$ cat src/rtl/mem_arbiter.sv
// Arbiter/sequencer sharing one single-port word memory between the fetch port (A)
// and the load/store port (B); every access runs IDLE -> ACCESS -> RESP.
module mem_arbiter #(
  parameter logic [15:0] ADDR_MAX = 16'd100,
  parameter int          RR_MODE  = 1
) (
  input  logic        clk,
  input  logic        rst,
  input  logic        a_req,
  input  logic [15:0] a_addr,
  output logic        a_ack,
  output logic [15:0] a_rdata,
  input  logic        b_req,
  input  logic        b_we,
  input  logic [15:0] b_addr,
  input  logic [15:0] b_wdata,
  output logic        b_ack,
  output logic [15:0] b_rdata,
  output logic        err,
  output logic        busy,
  output logic        memRead,
  output logic        memWrite,
  output logic [15:0] address,
  output logic [15:0] dataIN,
  input  logic [15:0] dataOut
);

  typedef enum logic [1:0] {IDLE, ACCESS, RESP} state_t;

  state_t      state;
  logic        last_b;
  logic        lat_b;
  logic        lat_we;
  logic        lat_oor;
  logic        pick_b;
  logic [15:0] sel_addr;
  logic        sel_store;
  logic        sel_ok;

  // Winner selection for the IDLE sampling edge; a lone requester always wins.
  always_comb begin
    pick_b = b_req;
    if (a_req && b_req)
      pick_b = (RR_MODE != 0) ? !last_b : 1'b1;
    sel_addr  = pick_b ? b_addr : a_addr;
    sel_store = pick_b && b_we;
    sel_ok    = (sel_addr <= ADDR_MAX);
  end

  // The address register doubles as the latched request address, so the
  // strobes can be launched directly from the IDLE edge.
  always_ff @(posedge clk or negedge rst) begin
    if (!rst) begin
      state    <= IDLE;
      last_b   <= 1'b0;
      lat_b    <= 1'b0;
      lat_we   <= 1'b0;
      lat_oor  <= 1'b0;
      a_ack    <= 1'b0;
      b_ack    <= 1'b0;
      a_rdata  <= '0;
      b_rdata  <= '0;
      err      <= 1'b0;
      busy     <= 1'b0;
      memRead  <= 1'b0;
      memWrite <= 1'b0;
      address  <= '0;
      dataIN   <= '0;
    end else begin
      case (state)
        IDLE: begin
          if (a_req || b_req) begin
            lat_b    <= pick_b;
            last_b   <= pick_b;
            lat_we   <= sel_store;
            lat_oor  <= !sel_ok;
            address  <= sel_addr;
            memRead  <= sel_ok && !sel_store;
            memWrite <= sel_ok && sel_store;
            if (sel_ok && sel_store)
              dataIN <= b_wdata;
            busy     <= 1'b1;
            state    <= ACCESS;
          end
        end
        ACCESS: begin
          memRead  <= 1'b0;
          memWrite <= 1'b0;
          // Rejected accesses return zero; in-range stores leave rdata untouched.
          if (lat_b) begin
            if (lat_oor)
              b_rdata <= '0;
            else if (!lat_we)
              b_rdata <= dataOut;
          end else begin
            if (lat_oor)
              a_rdata <= '0;
            else
              a_rdata <= dataOut;
          end
          a_ack <= !lat_b;
          b_ack <= lat_b;
          err   <= lat_oor;
          state <= RESP;
        end
        RESP: begin
          a_ack <= 1'b0;
          b_ack <= 1'b0;
          err   <= 1'b0;
          busy  <= 1'b0;
          state <= IDLE;
        end
        default: state <= IDLE;
      endcase
    end
  end

endmodule

$ cat config.mk
export PLATFORM = ihp-sg13g2
export DESIGN_NAME = mem_arbiter
export DESIGN_NICKNAME = d
export VERILOG_FILES = /design/src/rtl/mem_arbiter.sv
export SDC_FILE = /design/constraint.sdc
export NUM_CORES = 1
export LEC_CHECK = 0
export ABC_AREA = 1
export BUFFER_PORTS_ARGS = -buffer_cell sg13g2_buf_2
export CAP_MARGIN = 20
export CORE_MARGIN = 20
export CORE_UTILIZATION = 54
export DETAILED_ROUTE_END_ITERATION = 12
export PLACE_DENSITY_LB_ADDON = 0.25
export SYNTH_ARGS = -nofsm -noshare
export SYNTH_HDL_FRONTEND = slang
export SYNTH_SLANG_ARGS = --single-unit
$ cat constraint.sdc
create_clock -name clk -period 3.55 [get_ports clk]
set_clock_uncertainty 0.15 [all_clocks]
set_input_delay 0.1775 -clock clk [delete_from_list [all_inputs] [get_ports clk]]
set_output_delay 0.1775 -clock clk [all_outputs]
set_load 0.05 [all_outputs]
==> flow_metrics.env, run 1 <==
export IMPL_crit_path_start_kind="flop"
export IMPL_worst_slack_ns=1.526
export IMPL_n_antenna_cell=0
export IMPL_tritoncts="built"
export IMPL_floorplan_initialDensity_pct=56.81
export IMPL_wire_per_inst_um=26.46
export IMPL_clkSinkCount=75
export IMPL_yosys_register_bits=75
export IMPL_worst_path_arrival_ns=2.08
export IMPL_vias=3221
export IMPL_clock_transition_at_path_regs_ns=0.03
export IMPL_synth_net_count=423
export IMPL_synthesis_area_per_instance_um2=17.45
export IMPL_violated_checks="max-fanout violations"
export IMPL_wirelength_mm=15.35
export IMPL_cell_taking_the_most_area_after_synthesis="sg13g2_dfrbpq_1"
export IMPL_setup_total_negative_slack_ns=0
export IMPL_reg2reg_slack_ns=1.53
export IMPL_antenna_found_initial=0
export IMPL_min_hold_slack_ns=0.009259
export IMPL_timing_critical_path_buf_inv=5
export IMPL_detailed_place_hpwl_mm=11.20
export IMPL_design_final_nets=646
export IMPL_critical_path_top_delay_family="buffers and inverters"
export IMPL_worstRegToRegCells=14
export IMPL_final_max_slew_violation_count=0
export IMPL_final_cell_count_without_fillers=580
export IMPL_drv_fanout=1
export IMPL_final_cell_area_mm2=0.008711
export IMPL_die_h_um=147.0
export IMPL_totalPowerFinal_mw=2.692
export IMPL_detailed_place_area_mm2=0.007492
export IMPL_port_buffer_count=138
export IMPL_grt_pass1_wl_mm=23.20
export IMPL_min_to="address[0]$_DFFE_PN0P_"
export IMPL_worstHoldPathCells=5
export IMPL_timing_hold_worst_class="primary input to flop"
export IMPL_r2r_end="dataIN[12]$_DFFE_PN0P_"
export IMPL_routed_wl_metal4_um=415
export IMPL_dp_worst_setup_slack_ns=1.569
export IMPL_cts_repair_resize_count=0
export IMPL_timing_hold_violations_final=0
export IMPL_post_detailed_route_via_to_cell_ratio=5.553
export IMPL_cp_common_cell="sg13g2_buf_1"
export IMPL_grt_total_usage_pct=9.662
export IMPL_ctsRootBufferMaster="sg13g2_buf_4"
export IMPL_placement_row_count=27
export IMPL_nature_of_the_critical_path_endpoint="flop"
export IMPL_num_io_pins=139
export IMPL_place_congestion=0.5805
export IMPL_yosys_most_used_dff="sg13g2_dfrbpq_1"
export IMPL_leakage_power_figure_nw=212.4
export IMPL_core_area_mm2=0.01088
export IMPL_maximum_number_of_pins_on_one_net_before_global_route_repair=17
export IMPL_cts_root_to_sink_buffers=2
export IMPL_drtAntennaViolNets=0
export IMPL_worst_slew_margin_rel_pct=84.42
export IMPL_count_of_endpoints_failing_setup_in_the_final_report=0
export IMPL_tapcell_inserted=0
export IMPL_finalCritPeriodShare_pct=57.02
export IMPL_fmaxAchievable_ghz=0.4940
export IMPL_timing_setup_critical_path_class="flop to flop"
export IMPL_crit_required_ns=3.61
export IMPL_maxCapViolCount=0
export IMPL_worst_min_delay_path_startpoint="b_addr[0]"
export IMPL_finish_utilization_pct=80.10
export IMPL_ir_drop_mv=2.791
export IMPL_critical_path_slowest_cell="sg13g2_dfrbpq_1"
export IMPL_grt_pass1_vias=3323
export IMPL_crit_path_cell_trace="nand2_2 -> nand2_2 -> buf_1 -> buf_1 -> nand2b_1 -> o21ai_1 -> nor2_1 -> inv_1 -> a21oi_1 -> nor2_2 -> buf_1 -> buf_1 -> nand4_1 -> nand2_1"
export IMPL_cp_slowest_stage_delay_ns=0.24
export IMPL_dp_cells=509
export IMPL_post_synth_num_cell_types=21
export IMPL_tritoncts_num_buffers=17
export IMPL_post_synth_main_area_contributors="sg13g2_dfrbpq_1, sg13g2_nand2_1, sg13g2_mux2_1"
export IMPL_worst_r2r_startpoint="lat_b$_DFFE_PN0P_"
export IMPL_status="finished, violations left"
export IMPL_mappedNetlistArea_mm2=0.006178
export IMPL_pwr_cell_area_mw_per_mm2=309.0
export IMPL_area_growth_pct=41.00
export IMPL_grt_setup_unrepaired="false"
export IMPL_min_period_ns=2.024
export IMPL_worstMarginPinSlew_ns=0.3907
export IMPL_mostFrequentLayoutCells="sg13g2_buf_2, sg13g2_dfrbpq_1, sg13g2_nand2_1"
export IMPL_drtIter0Drc=204
export IMPL_final_common_cell="sg13g2_buf_2"
export IMPL_die_w_um=147.0
export IMPL_detailroute_wirelength_metal3_mm=6.307
export IMPL_htree_levels=4
export IMPL_wl_metal2_mm=8.626
export IMPL_synthCells=354
export IMPL_globalRoute_totalOverflow=0
export IMPL_ys_seq_area_share_pct=59.47
export IMPL_synthDominantCellAreaShare_pct=59.47
export IMPL_fp_dieArea_mm2=0.02160
export IMPL_cp_max_fo=8
export IMPL_drt_pre_antenna_iters=4
export IMPL_drc=0
export IMPL_layout_drive_gt1_share_pct=28.97
export IMPL_synth_warnings=1
export IMPL_clk_insertion_delay_late_ns=0.33
state kept, by name (all words and copies together), names as in the netlist, 2 cells and up:
| register | count |
|---|---|
| b_rdata | 16 |
| state | 2 |
| address | 16 |
| dataIN | 16 |
| a_rdata | 16 |
where the power goes:
part	internal, mW	switching (mW)
clock network	0.343	0.220
logic	0.253	0.468
registers	1.35	0.0593
timing repair:
action,4_1_cts,5_1_grt
hold buffers,49,0
setup buffers,0,0
endpoints found under the hold margin,65,0
logic make-up (layout without fill, tap and decap cells):
kind of cell	count (synthesis)	count (layout)	synth area share, %
buffers and inverters	59	285	6.814
AOI/OAI and AO/OA	48	48	7.107
muxes	17	17	4.993
and+or+nand+nor	155	155	21.62
DFF	75	75	59.47
Yosys cell counts (8+ instances only):
cell              n
sg13g2_nand2_2    8
sg13g2_nand2_1   55
sg13g2_o21ai_1   33
sg13g2_nor2b_1    8
sg13g2_buf_1     14
sg13g2_mux2_1    17
sg13g2_nand3_1   31
sg13g2_inv_1     38
sg13g2_nand4_1   17
sg13g2_dfrbpq_1  75
sg13g2_a21oi_1   14
sg13g2_nor2_1    24
layer usage:
metal / vias to the layer above / track usage [%] / part of all wire (%)
Metal1: 1670 / - / -
Metal2: 1468 / 25.87 / 56
Metal3: 83 / 13.96 / 41
Metal4: 0 / 0.3653 / 2.7
Metal5: - / 0 / 0
worst max path at each step:
stage | from | end | cells past startpoint
6_report | lat_b$_DFFE_PN0P_ | dataIN[12]$_DFFE_PN0P_ | 14
5_1_grt | lat_b$_DFFE_PN0P_ | dataIN[13]$_DFFE_PN0P_ | 14
4_1_cts | lat_b$_DFFE_PN0P_ | dataIN[12]$_DFFE_PN0P_ | 14
3_5_place_dp | a_req | dataIN[12]$_DFFE_PN0P_ | 15
3_3_place_gp | a_req | dataIN[11]$_DFFE_PN0P_ | 12
2_1_floorplan | lat_b$_DFFE_PN0P_ | dataIN[10]$_DFFE_PN0P_ | 12
worst register-to-register path, stage by stage (launching register included):
cell,delay (ns)
sg13g2_dfrbpq_1,0.24
sg13g2_nand2_2,0.09
sg13g2_nand2_2,0.09
sg13g2_buf_1,0.19
sg13g2_buf_1,0.16
sg13g2_nand2b_1,0.09
sg13g2_o21ai_1,0.08
sg13g2_nor2_1,0.08
sg13g2_inv_1,0.04
sg13g2_a21oi_1,0.04
sg13g2_nor2_2,0.11
sg13g2_buf_1,0.17
sg13g2_buf_1,0.20
sg13g2_nand4_1,0.14
sg13g2_nand2_1,0.05
layout make-up:
| class | instances | area, um2 |
|---|---|---|
| timing repair buffer | 225 | 2328 |
| clock inverter | 5 | 27.22 |
| multi-input combinational | 220 | 2083 |
| inverter | 38 | 206.8 |
| sequential | 75 | 3674 |
| clock buffer | 17 | 391.9 |
| fill | 408 | 2165 |
(Power assumes the default switching activity.)
==> run 2, diff against run 1 <==
- CORE_UTILIZATION: 54 -> 45
- clock period: 3.55 -> 1.7 ns (I/O delays scaled with it)
==> run 2 against run 1 <==
  * The run still ends with max-fanout violations unresolved
  * Combinational power rose by 120%
  * Final area rose by 5.5%
  * First-iteration DRC count fell by 46%
  * Critical endpoint is now dataIN[9]$_DFFE_PN0P_
  * Largest cell class unchanged
  * Highest routed layer unchanged
==> flow_metrics.env, run 2 (synthesis results as in run 1) <==
export IMPL_worst_path_arrival_ns=1.65
export IMPL_crit_required_ns=1.76
export IMPL_die_h_um=157.2
export IMPL_timing_setup_critical_path_class="primary input to flop"
export IMPL_worstRegToRegCells=12
export IMPL_drt_pre_antenna_iters=4
export IMPL_nature_of_the_critical_path_endpoint="flop"
export IMPL_fmaxAchievable_ghz=0.6310
export IMPL_timing_hold_worst_class="primary input to flop"
export IMPL_detailed_place_hpwl_mm=11.44
export IMPL_regArea_mm2=0.003674
export IMPL_grt_setup_unrepaired="false"
export IMPL_worst_slack_ns=0.1152
export IMPL_core_area_mm2=0.01323
export IMPL_final_max_slew_violation_count=0
export IMPL_multiInputGateArea_mm2=0.002083
export IMPL_num_io_pins=139
export IMPL_ir_drop_mv=7.103
export IMPL_vias=3231
export IMPL_port_buffer_count=138
export IMPL_setup_total_negative_slack_ns=0
export IMPL_drtAntennaViolNets=0
export IMPL_violated_checks="max-fanout violations"
export IMPL_nFillCells=598
export IMPL_pwr_cell_area_mw_per_mm2=620.2
export IMPL_area_growth_pct=48.78
export IMPL_tapcell_inserted=0
export IMPL_leakage_power_figure_nw=332.0
export IMPL_wirelength_mm=15.24
export IMPL_clk_insertion_delay_late_ns=0.33
export IMPL_tritoncts="built"
export IMPL_worst_min_delay_path_startpoint="b_req"
export IMPL_grt_pass1_vias=3394
export IMPL_antenna_found_initial=0
export IMPL_fp_dieArea_mm2=0.02470
export IMPL_mostFrequentLayoutCells="sg13g2_buf_2, sg13g2_dfrbpq_1, sg13g2_dlygate4sd3_1"
export IMPL_place_congestion=0.5821
export IMPL_dp_worst_setup_slack_ns=0.005218
export IMPL_min_period_ns=1.585
export IMPL_die_w_um=157.2
export IMPL_tritoncts_num_buffers=17
export IMPL_maxCapViolCount=0
export IMPL_drv_fanout=1
export IMPL_clock_transition_at_path_regs_ns=0.03
export IMPL_drtIter0Drc=111
export IMPL_r2r_end="dataIN[9]$_DFFE_PN0P_"
export IMPL_placement_row_count=30
export IMPL_drc=0
export IMPL_worst_r2r_startpoint="lat_b$_DFFE_PN0P_"
export IMPL_cts_root_to_sink_buffers=2
export IMPL_worstHoldPathCells=5
export IMPL_count_of_endpoints_failing_setup_in_the_final_report=0
export IMPL_finalCritPeriodShare_pct=93.22
export IMPL_status="finished, violations left"
export IMPL_ctsRootBufferMaster="sg13g2_buf_4"
export IMPL_grt_pass1_wl_mm=22.93
export IMPL_worstMarginPinSlew_ns=0.3189
export IMPL_layout_drive_gt1_share_pct=29.55
export IMPL_wire_per_inst_um=24.75
export IMPL_final_common_cell="sg13g2_buf_2"
export IMPL_crit_path_start_kind="primary input"
export IMPL_floorplan_initialDensity_pct=46.71
export IMPL_globalRoute_totalOverflow=0
export IMPL_n_antenna_cell=0
export IMPL_htree_levels=4
export IMPL_min_to="lat_b$_DFFE_PN0P_"
export IMPL_maximum_number_of_pins_on_one_net_before_global_route_repair=17
export IMPL_worst_slew_margin_rel_pct=87.28
export IMPL_grt_total_usage_pct=8.391
export IMPL_post_detailed_route_via_to_cell_ratio=5.245
export IMPL_design_final_nets=682
export IMPL_timing_hold_violations_final=0
export IMPL_cp_max_fo=8
export IMPL_clkSinkCount=75
export IMPL_reg2reg_slack_ns=0.14
[run 2: cell count changes in the layout (fill, tap and decap cells not counted)]
cell and delta:
sg13g2_dlygate4sd3_1 +18, sg13g2_buf_2 +10, sg13g2_buf_1 +4, sg13g2_buf_4 +3, sg13g2_buf_8 +1
[run 2: repair_timing]
action,CTS,global route
endpoints found under the setup margin,10,16
setup buffers,1,0
hold endpoints to repair,72,0
hold buffers,67,0
resized for setup,0,6
pin swaps,1,1
[run 2: how the worst max path moves through the flow]
stage,cells after the start,slack (ns),end,start
detailed placement,11,0.005,dataIN[10]$_DFFE_PN0P_,lat_b$_DFFE_PN0P_
CTS,14,0.06,dataIN[9]$_DFFE_PN0P_,a_req
global route,15,0.003,dataIN[3]$_DFFE_PN0P_,a_req
global placement,11,0.06,dataIN[6]$_DFFE_PN0P_,lat_b$_DFFE_PN0P_
finish,16,0.12,dataIN[9]$_DFFE_PN0P_,a_req
floorplan,12,0.23,dataIN[10]$_DFFE_PN0P_,lat_b$_DFFE_PN0P_
[run 2: final cells by class]
| class | instances | share of cell area (%) |
|---|---|---|
| Inverter | 38 | 2.250 |
| Clock buffer | 17 | 4.264 |
| Multi-Input combinational cell | 220 | 22.66 |
| Sequential cell | 75 | 39.97 |
| Clock inverter | 5 | 0.2961 |
| Timing Repair Buffer | 261 | 30.56 |
[run 2: metrics by stage]
| stage | cells | area (um2) | total power [mW] | utilization (%) | hold slack [ns] |
|---|---|---|---|---|---|
| finish | 616 | 9192 | 5.701 | 69.49 | 0.02995 |
| global route | 616 | 9192 | 5.930 | 69.49 | 0.02907 |
| global placement | 526 | 7646 | 4.393 | 57.81 | 0.1057 |
| detailed placement | 526 | 7646 | 4.419 | 57.81 | 0.1074 |
| CTS | 616 | 9174 | 5.715 | 69.36 | 0.02330 |
| floorplan | 354 | 6178 | 3.914 | - | 0.03201 |
[run 2: layer usage]
layer / track usage [%] / wire length [um]
Metal4: 0.09398 / 335
Metal5: 0 / 0
Metal3: 12.60 / 6549
Metal2: 21.97 / 8359
[run 2: where the power goes]
| group | internal, mW | total, mW | switching (mW) |
|---|---|---|---|
| registers | 2.82 | 2.93 | 0.114 |
| clock network | 0.717 | 1.16 | 0.440 |
| logic | 0.626 | 1.61 | 0.988 |
| total | 4.16 | 5.70 | 1.54 |
[run 2: critical path, stage by stage]
cell                  delay [ns]
sg13g2_dlygate4sd3_1        0.37
sg13g2_buf_2                0.09
sg13g2_nand2_2              0.05
sg13g2_nand2_2              0.07
sg13g2_buf_8                0.10
sg13g2_buf_2                0.11
sg13g2_nand2_1              0.05
sg13g2_o21ai_1              0.06
sg13g2_nor2_1               0.10
sg13g2_nand2_1              0.07
sg13g2_nand2_1              0.04
sg13g2_nand4_1              0.11
sg13g2_buf_4                0.12
sg13g2_buf_1                0.12
sg13g2_nand2_1              0.06
sg13g2_nand2_1              0.05
==> run 3, diff against run 2 <==
- BUFFER_PORTS_ARGS: -buffer_cell sg13g2_buf_2 -> default
- CORE_UTILIZATION: 45 -> 55
- DONT_BUFFER_PORTS: default -> 1
==> run 3 against run 2 <==
  * Global-route usage increased by 0.61 points
  * Critical path type is now flop to flop
  * Wire length fell by 8.1%
  * The flow still finishes with violations (max-fanout violations)
  * Final area down 14%
  * Combinational power decreased by 43%
  * Power is 3.7% lower
==> flow_metrics.env, run 3 (synthesis results as in run 1) <==
export IMPL_vias=2829
export IMPL_grt_total_usage_pct=8.996
export IMPL_drv_fanout=2
export IMPL_clk_insertion_delay_late_ns=0.33
export IMPL_antenna_found_initial=0
export IMPL_cp_slowest_stage_delay_ns=0.19
export IMPL_core_area_mm2=0.01078
export IMPL_htree_levels=4
export IMPL_grt_use_metal3_pct=12.93
export IMPL_drtAntennaViolNets=0
export IMPL_wire_per_inst_um=30.38
export IMPL_drt_pre_antenna_iters=4
export IMPL_critical_path_slowest_cell="sg13g2_dfrbpq_1"
export IMPL_design_final_nets=527
export IMPL_tritoncts_num_buffers=17
export IMPL_worst_slack_ns=0.07481
export IMPL_finalCritPeriodShare_pct=95.60
export IMPL_worstRegToRegCells=12
export IMPL_crit_path_start_kind="flop"
export IMPL_fp_dieArea_mm2=0.02131
export IMPL_pwr_cell_area_mw_per_mm2=697.1
export IMPL_drtIter0Drc=153
export IMPL_timing_critical_path_buf_inv=3
export IMPL_ctsRootBufferMaster="sg13g2_buf_4"
export IMPL_dp_worst_setup_slack_ns=0.07061
export IMPL_worst_slew_margin_rel_pct=89.42
export IMPL_tritoncts="built"
export IMPL_count_of_endpoints_failing_setup_in_the_final_report=0
export IMPL_gr_metal2_demand_resource_pct=23.54
export IMPL_floorplan_initialDensity_pct=57.32
export IMPL_netSwitchingPower_mw=1.504
export IMPL_maxCapViolCount=0
export IMPL_die_w_um=146.0
export IMPL_ir_drop_mv=5.466
export IMPL_worstMarginPinSlew_ns=0.2654
export IMPL_cts_root_to_sink_buffers=2
export IMPL_detailed_place_hpwl_mm=9.524
export IMPL_cts_post_setup_buffers_inserted=0
export IMPL_tapcell_inserted=0
export IMPL_n_antenna_cell=0
export IMPL_timing_setup_critical_path_class="flop to flop"
export IMPL_setup_total_negative_slack_ns=0
export IMPL_drc=0
export IMPL_cp_depth=12
export IMPL_die_h_um=146.0
export IMPL_final_cell_area_mm2=0.007873
export IMPL_crit_path_cell_trace="nand2_2 -> nand2_2 -> buf_1 -> nand2b_2 -> nand2_2 -> nand3_1 -> nor3_1 -> nand4_1 -> buf_4 -> buf_2 -> nand2_1 -> nand2_1"
export IMPL_critical_path_top_delay_family="simple AND/OR/NAND/NOR gates"
export IMPL_seq_power_share_pct=61.9
export IMPL_clockPowerShare_pct=21.3
export IMPL_place_congestion=0.5597
export IMPL_final_common_cell="sg13g2_dfrbpq_1"
export IMPL_post_detailed_route_via_to_cell_ratio=6.137
export IMPL_grt_metal4_usage_pct=0.9738
export IMPL_finish_utilization_pct=73.05
export IMPL_wirelength_mm=14.00
export IMPL_switching_share_pct=27.40
export IMPL_num_io_pins=139
export IMPL_port_buffer_count=0
export IMPL_grt_pass1_vias=2824
export IMPL_grt_pass1_wl_mm=20.73
export IMPL_min_period_ns=1.625
export IMPL_status="finished, violations left"
export IMPL_cell_internal_pwr_mw=3.984
export IMPL_cp_common_cell="sg13g2_nand2_2"
export IMPL_clkSinkCount=75
export IMPL_worstHoldPathCells=8
export IMPL_crit_required_ns=1.76
export IMPL_mostFrequentLayoutCells="sg13g2_dfrbpq_1, sg13g2_dlygate4sd3_1, sg13g2_nand2_1"
export IMPL_timing_hold_worst_class="primary input to flop"
export IMPL_detailed_place_area_mm2=0.006242
export IMPL_nature_of_the_critical_path_endpoint="flop"
export IMPL_cp_max_fo=8
export IMPL_layout_drive_gt1_share_pct=8.460
export IMPL_maximum_number_of_pins_on_one_net_before_global_route_repair=76
export IMPL_worst_path_arrival_ns=1.69
export IMPL_area_growth_pct=27.43
export IMPL_fmaxAchievable_ghz=0.6153
export IMPL_placement_row_count=27
export IMPL_timing_hold_violations_final=0
export IMPL_leakage_power_figure_nw=250.7
export IMPL_comb_power_share_pct=16.8
export IMPL_clock_transition_at_path_regs_ns=0.03
export IMPL_globalRoute_totalOverflow=0
export IMPL_violated_checks="max-fanout violations"
export IMPL_globalRoute_busiestLayer="Metal2"
export IMPL_final_max_slew_violation_count=0
run 3: cell count changes in the layout (fill, tap and decap cells not counted):
cell	delta
sg13g2_buf_1	-14
sg13g2_nand2_1	-1
sg13g2_dlygate4sd3_1	+3
sg13g2_nand2_2	+1
sg13g2_buf_16	+1
sg13g2_buf_2	-145
run 3: final timing paths:
kind,start,to,slack [ns]
setup / recovery,lat_b$_DFFE_PN0P_,dataIN[13]$_DFFE_PN0P_,0.07
hold / removal,b_req,memRead$_DFFE_PN0P_,0.03
setup reg to reg,lat_b$_DFFE_PN0P_,dataIN[13]$_DFFE_PN0P_,0.07
hold reg to reg,lat_we$_DFFE_PN0P_,lat_we$_DFFE_PN0P_,0.15
max in group asynchronous,rst,a_rdata[11]$_DFFE_PN0P_,1.04
min in group asynchronous,rst,dataIN[4]$_DFFE_PN0P_,0.30
run 3: through the flow:
step / total power, mW / hold WS (ns) / std cells
floorplan: 3.914 / 0.03201 / 354
global placement: 4.114 / 0.04067 / 368
detailed placement: 4.132 / 0.04348 / 368
CTS: 5.464 / -0.2846 / 459
global route: 5.694 / 0.04199 / 461
finish: 5.488 / 0.02773 / 461
run 3: worst min-delay path, cell delays in order:
cell and delay, ns:
sg13g2_nand3b_1 0.03, sg13g2_nand2_1 0.06, sg13g2_nand3_1 0.08, sg13g2_nor2_1 0.06, sg13g2_nand2b_2 0.03, sg13g2_nor2_2 0.05
sg13g2_nand2_1 0.04, sg13g2_o21ai_1 0.04
run 3: metal layers:
layer   vias up  routed length [um]
Metal5        -                   3
Metal4        2                 698
Metal3       84                5911
Metal2     1308                7391
Metal1     1435                   -
run 3: area by class of cell:
type / instances / area [um2]
inverter: 38 / 206.8
timing repair buffer: 106 / 1486
clock inverter: 5 / 27.22
clock buffer: 17 / 391.9
multi-input combinational: 220 / 2087
sequential: 75 / 3674
fill: 432 / 2905
run 3: repair_timing:
item	CTS	global route
hold buffers	69	2
endpoints found under the setup margin	0	16
gates resized for setup	0	8
hold endpoints to repair	144	75
run 3: power groups by stage:
stage / logic (mW) / clock network (mW) / registers, mW
detailed placement: 0.700 / 0 / 3.43
floorplan: 0.555 / 0 / 3.36
finish: 0.923 / 1.17 / 3.40
global placement: 0.680 / 0 / 3.43
global route: 1.01 / 1.25 / 3.43
CTS: 0.858 / 1.19 / 3.41
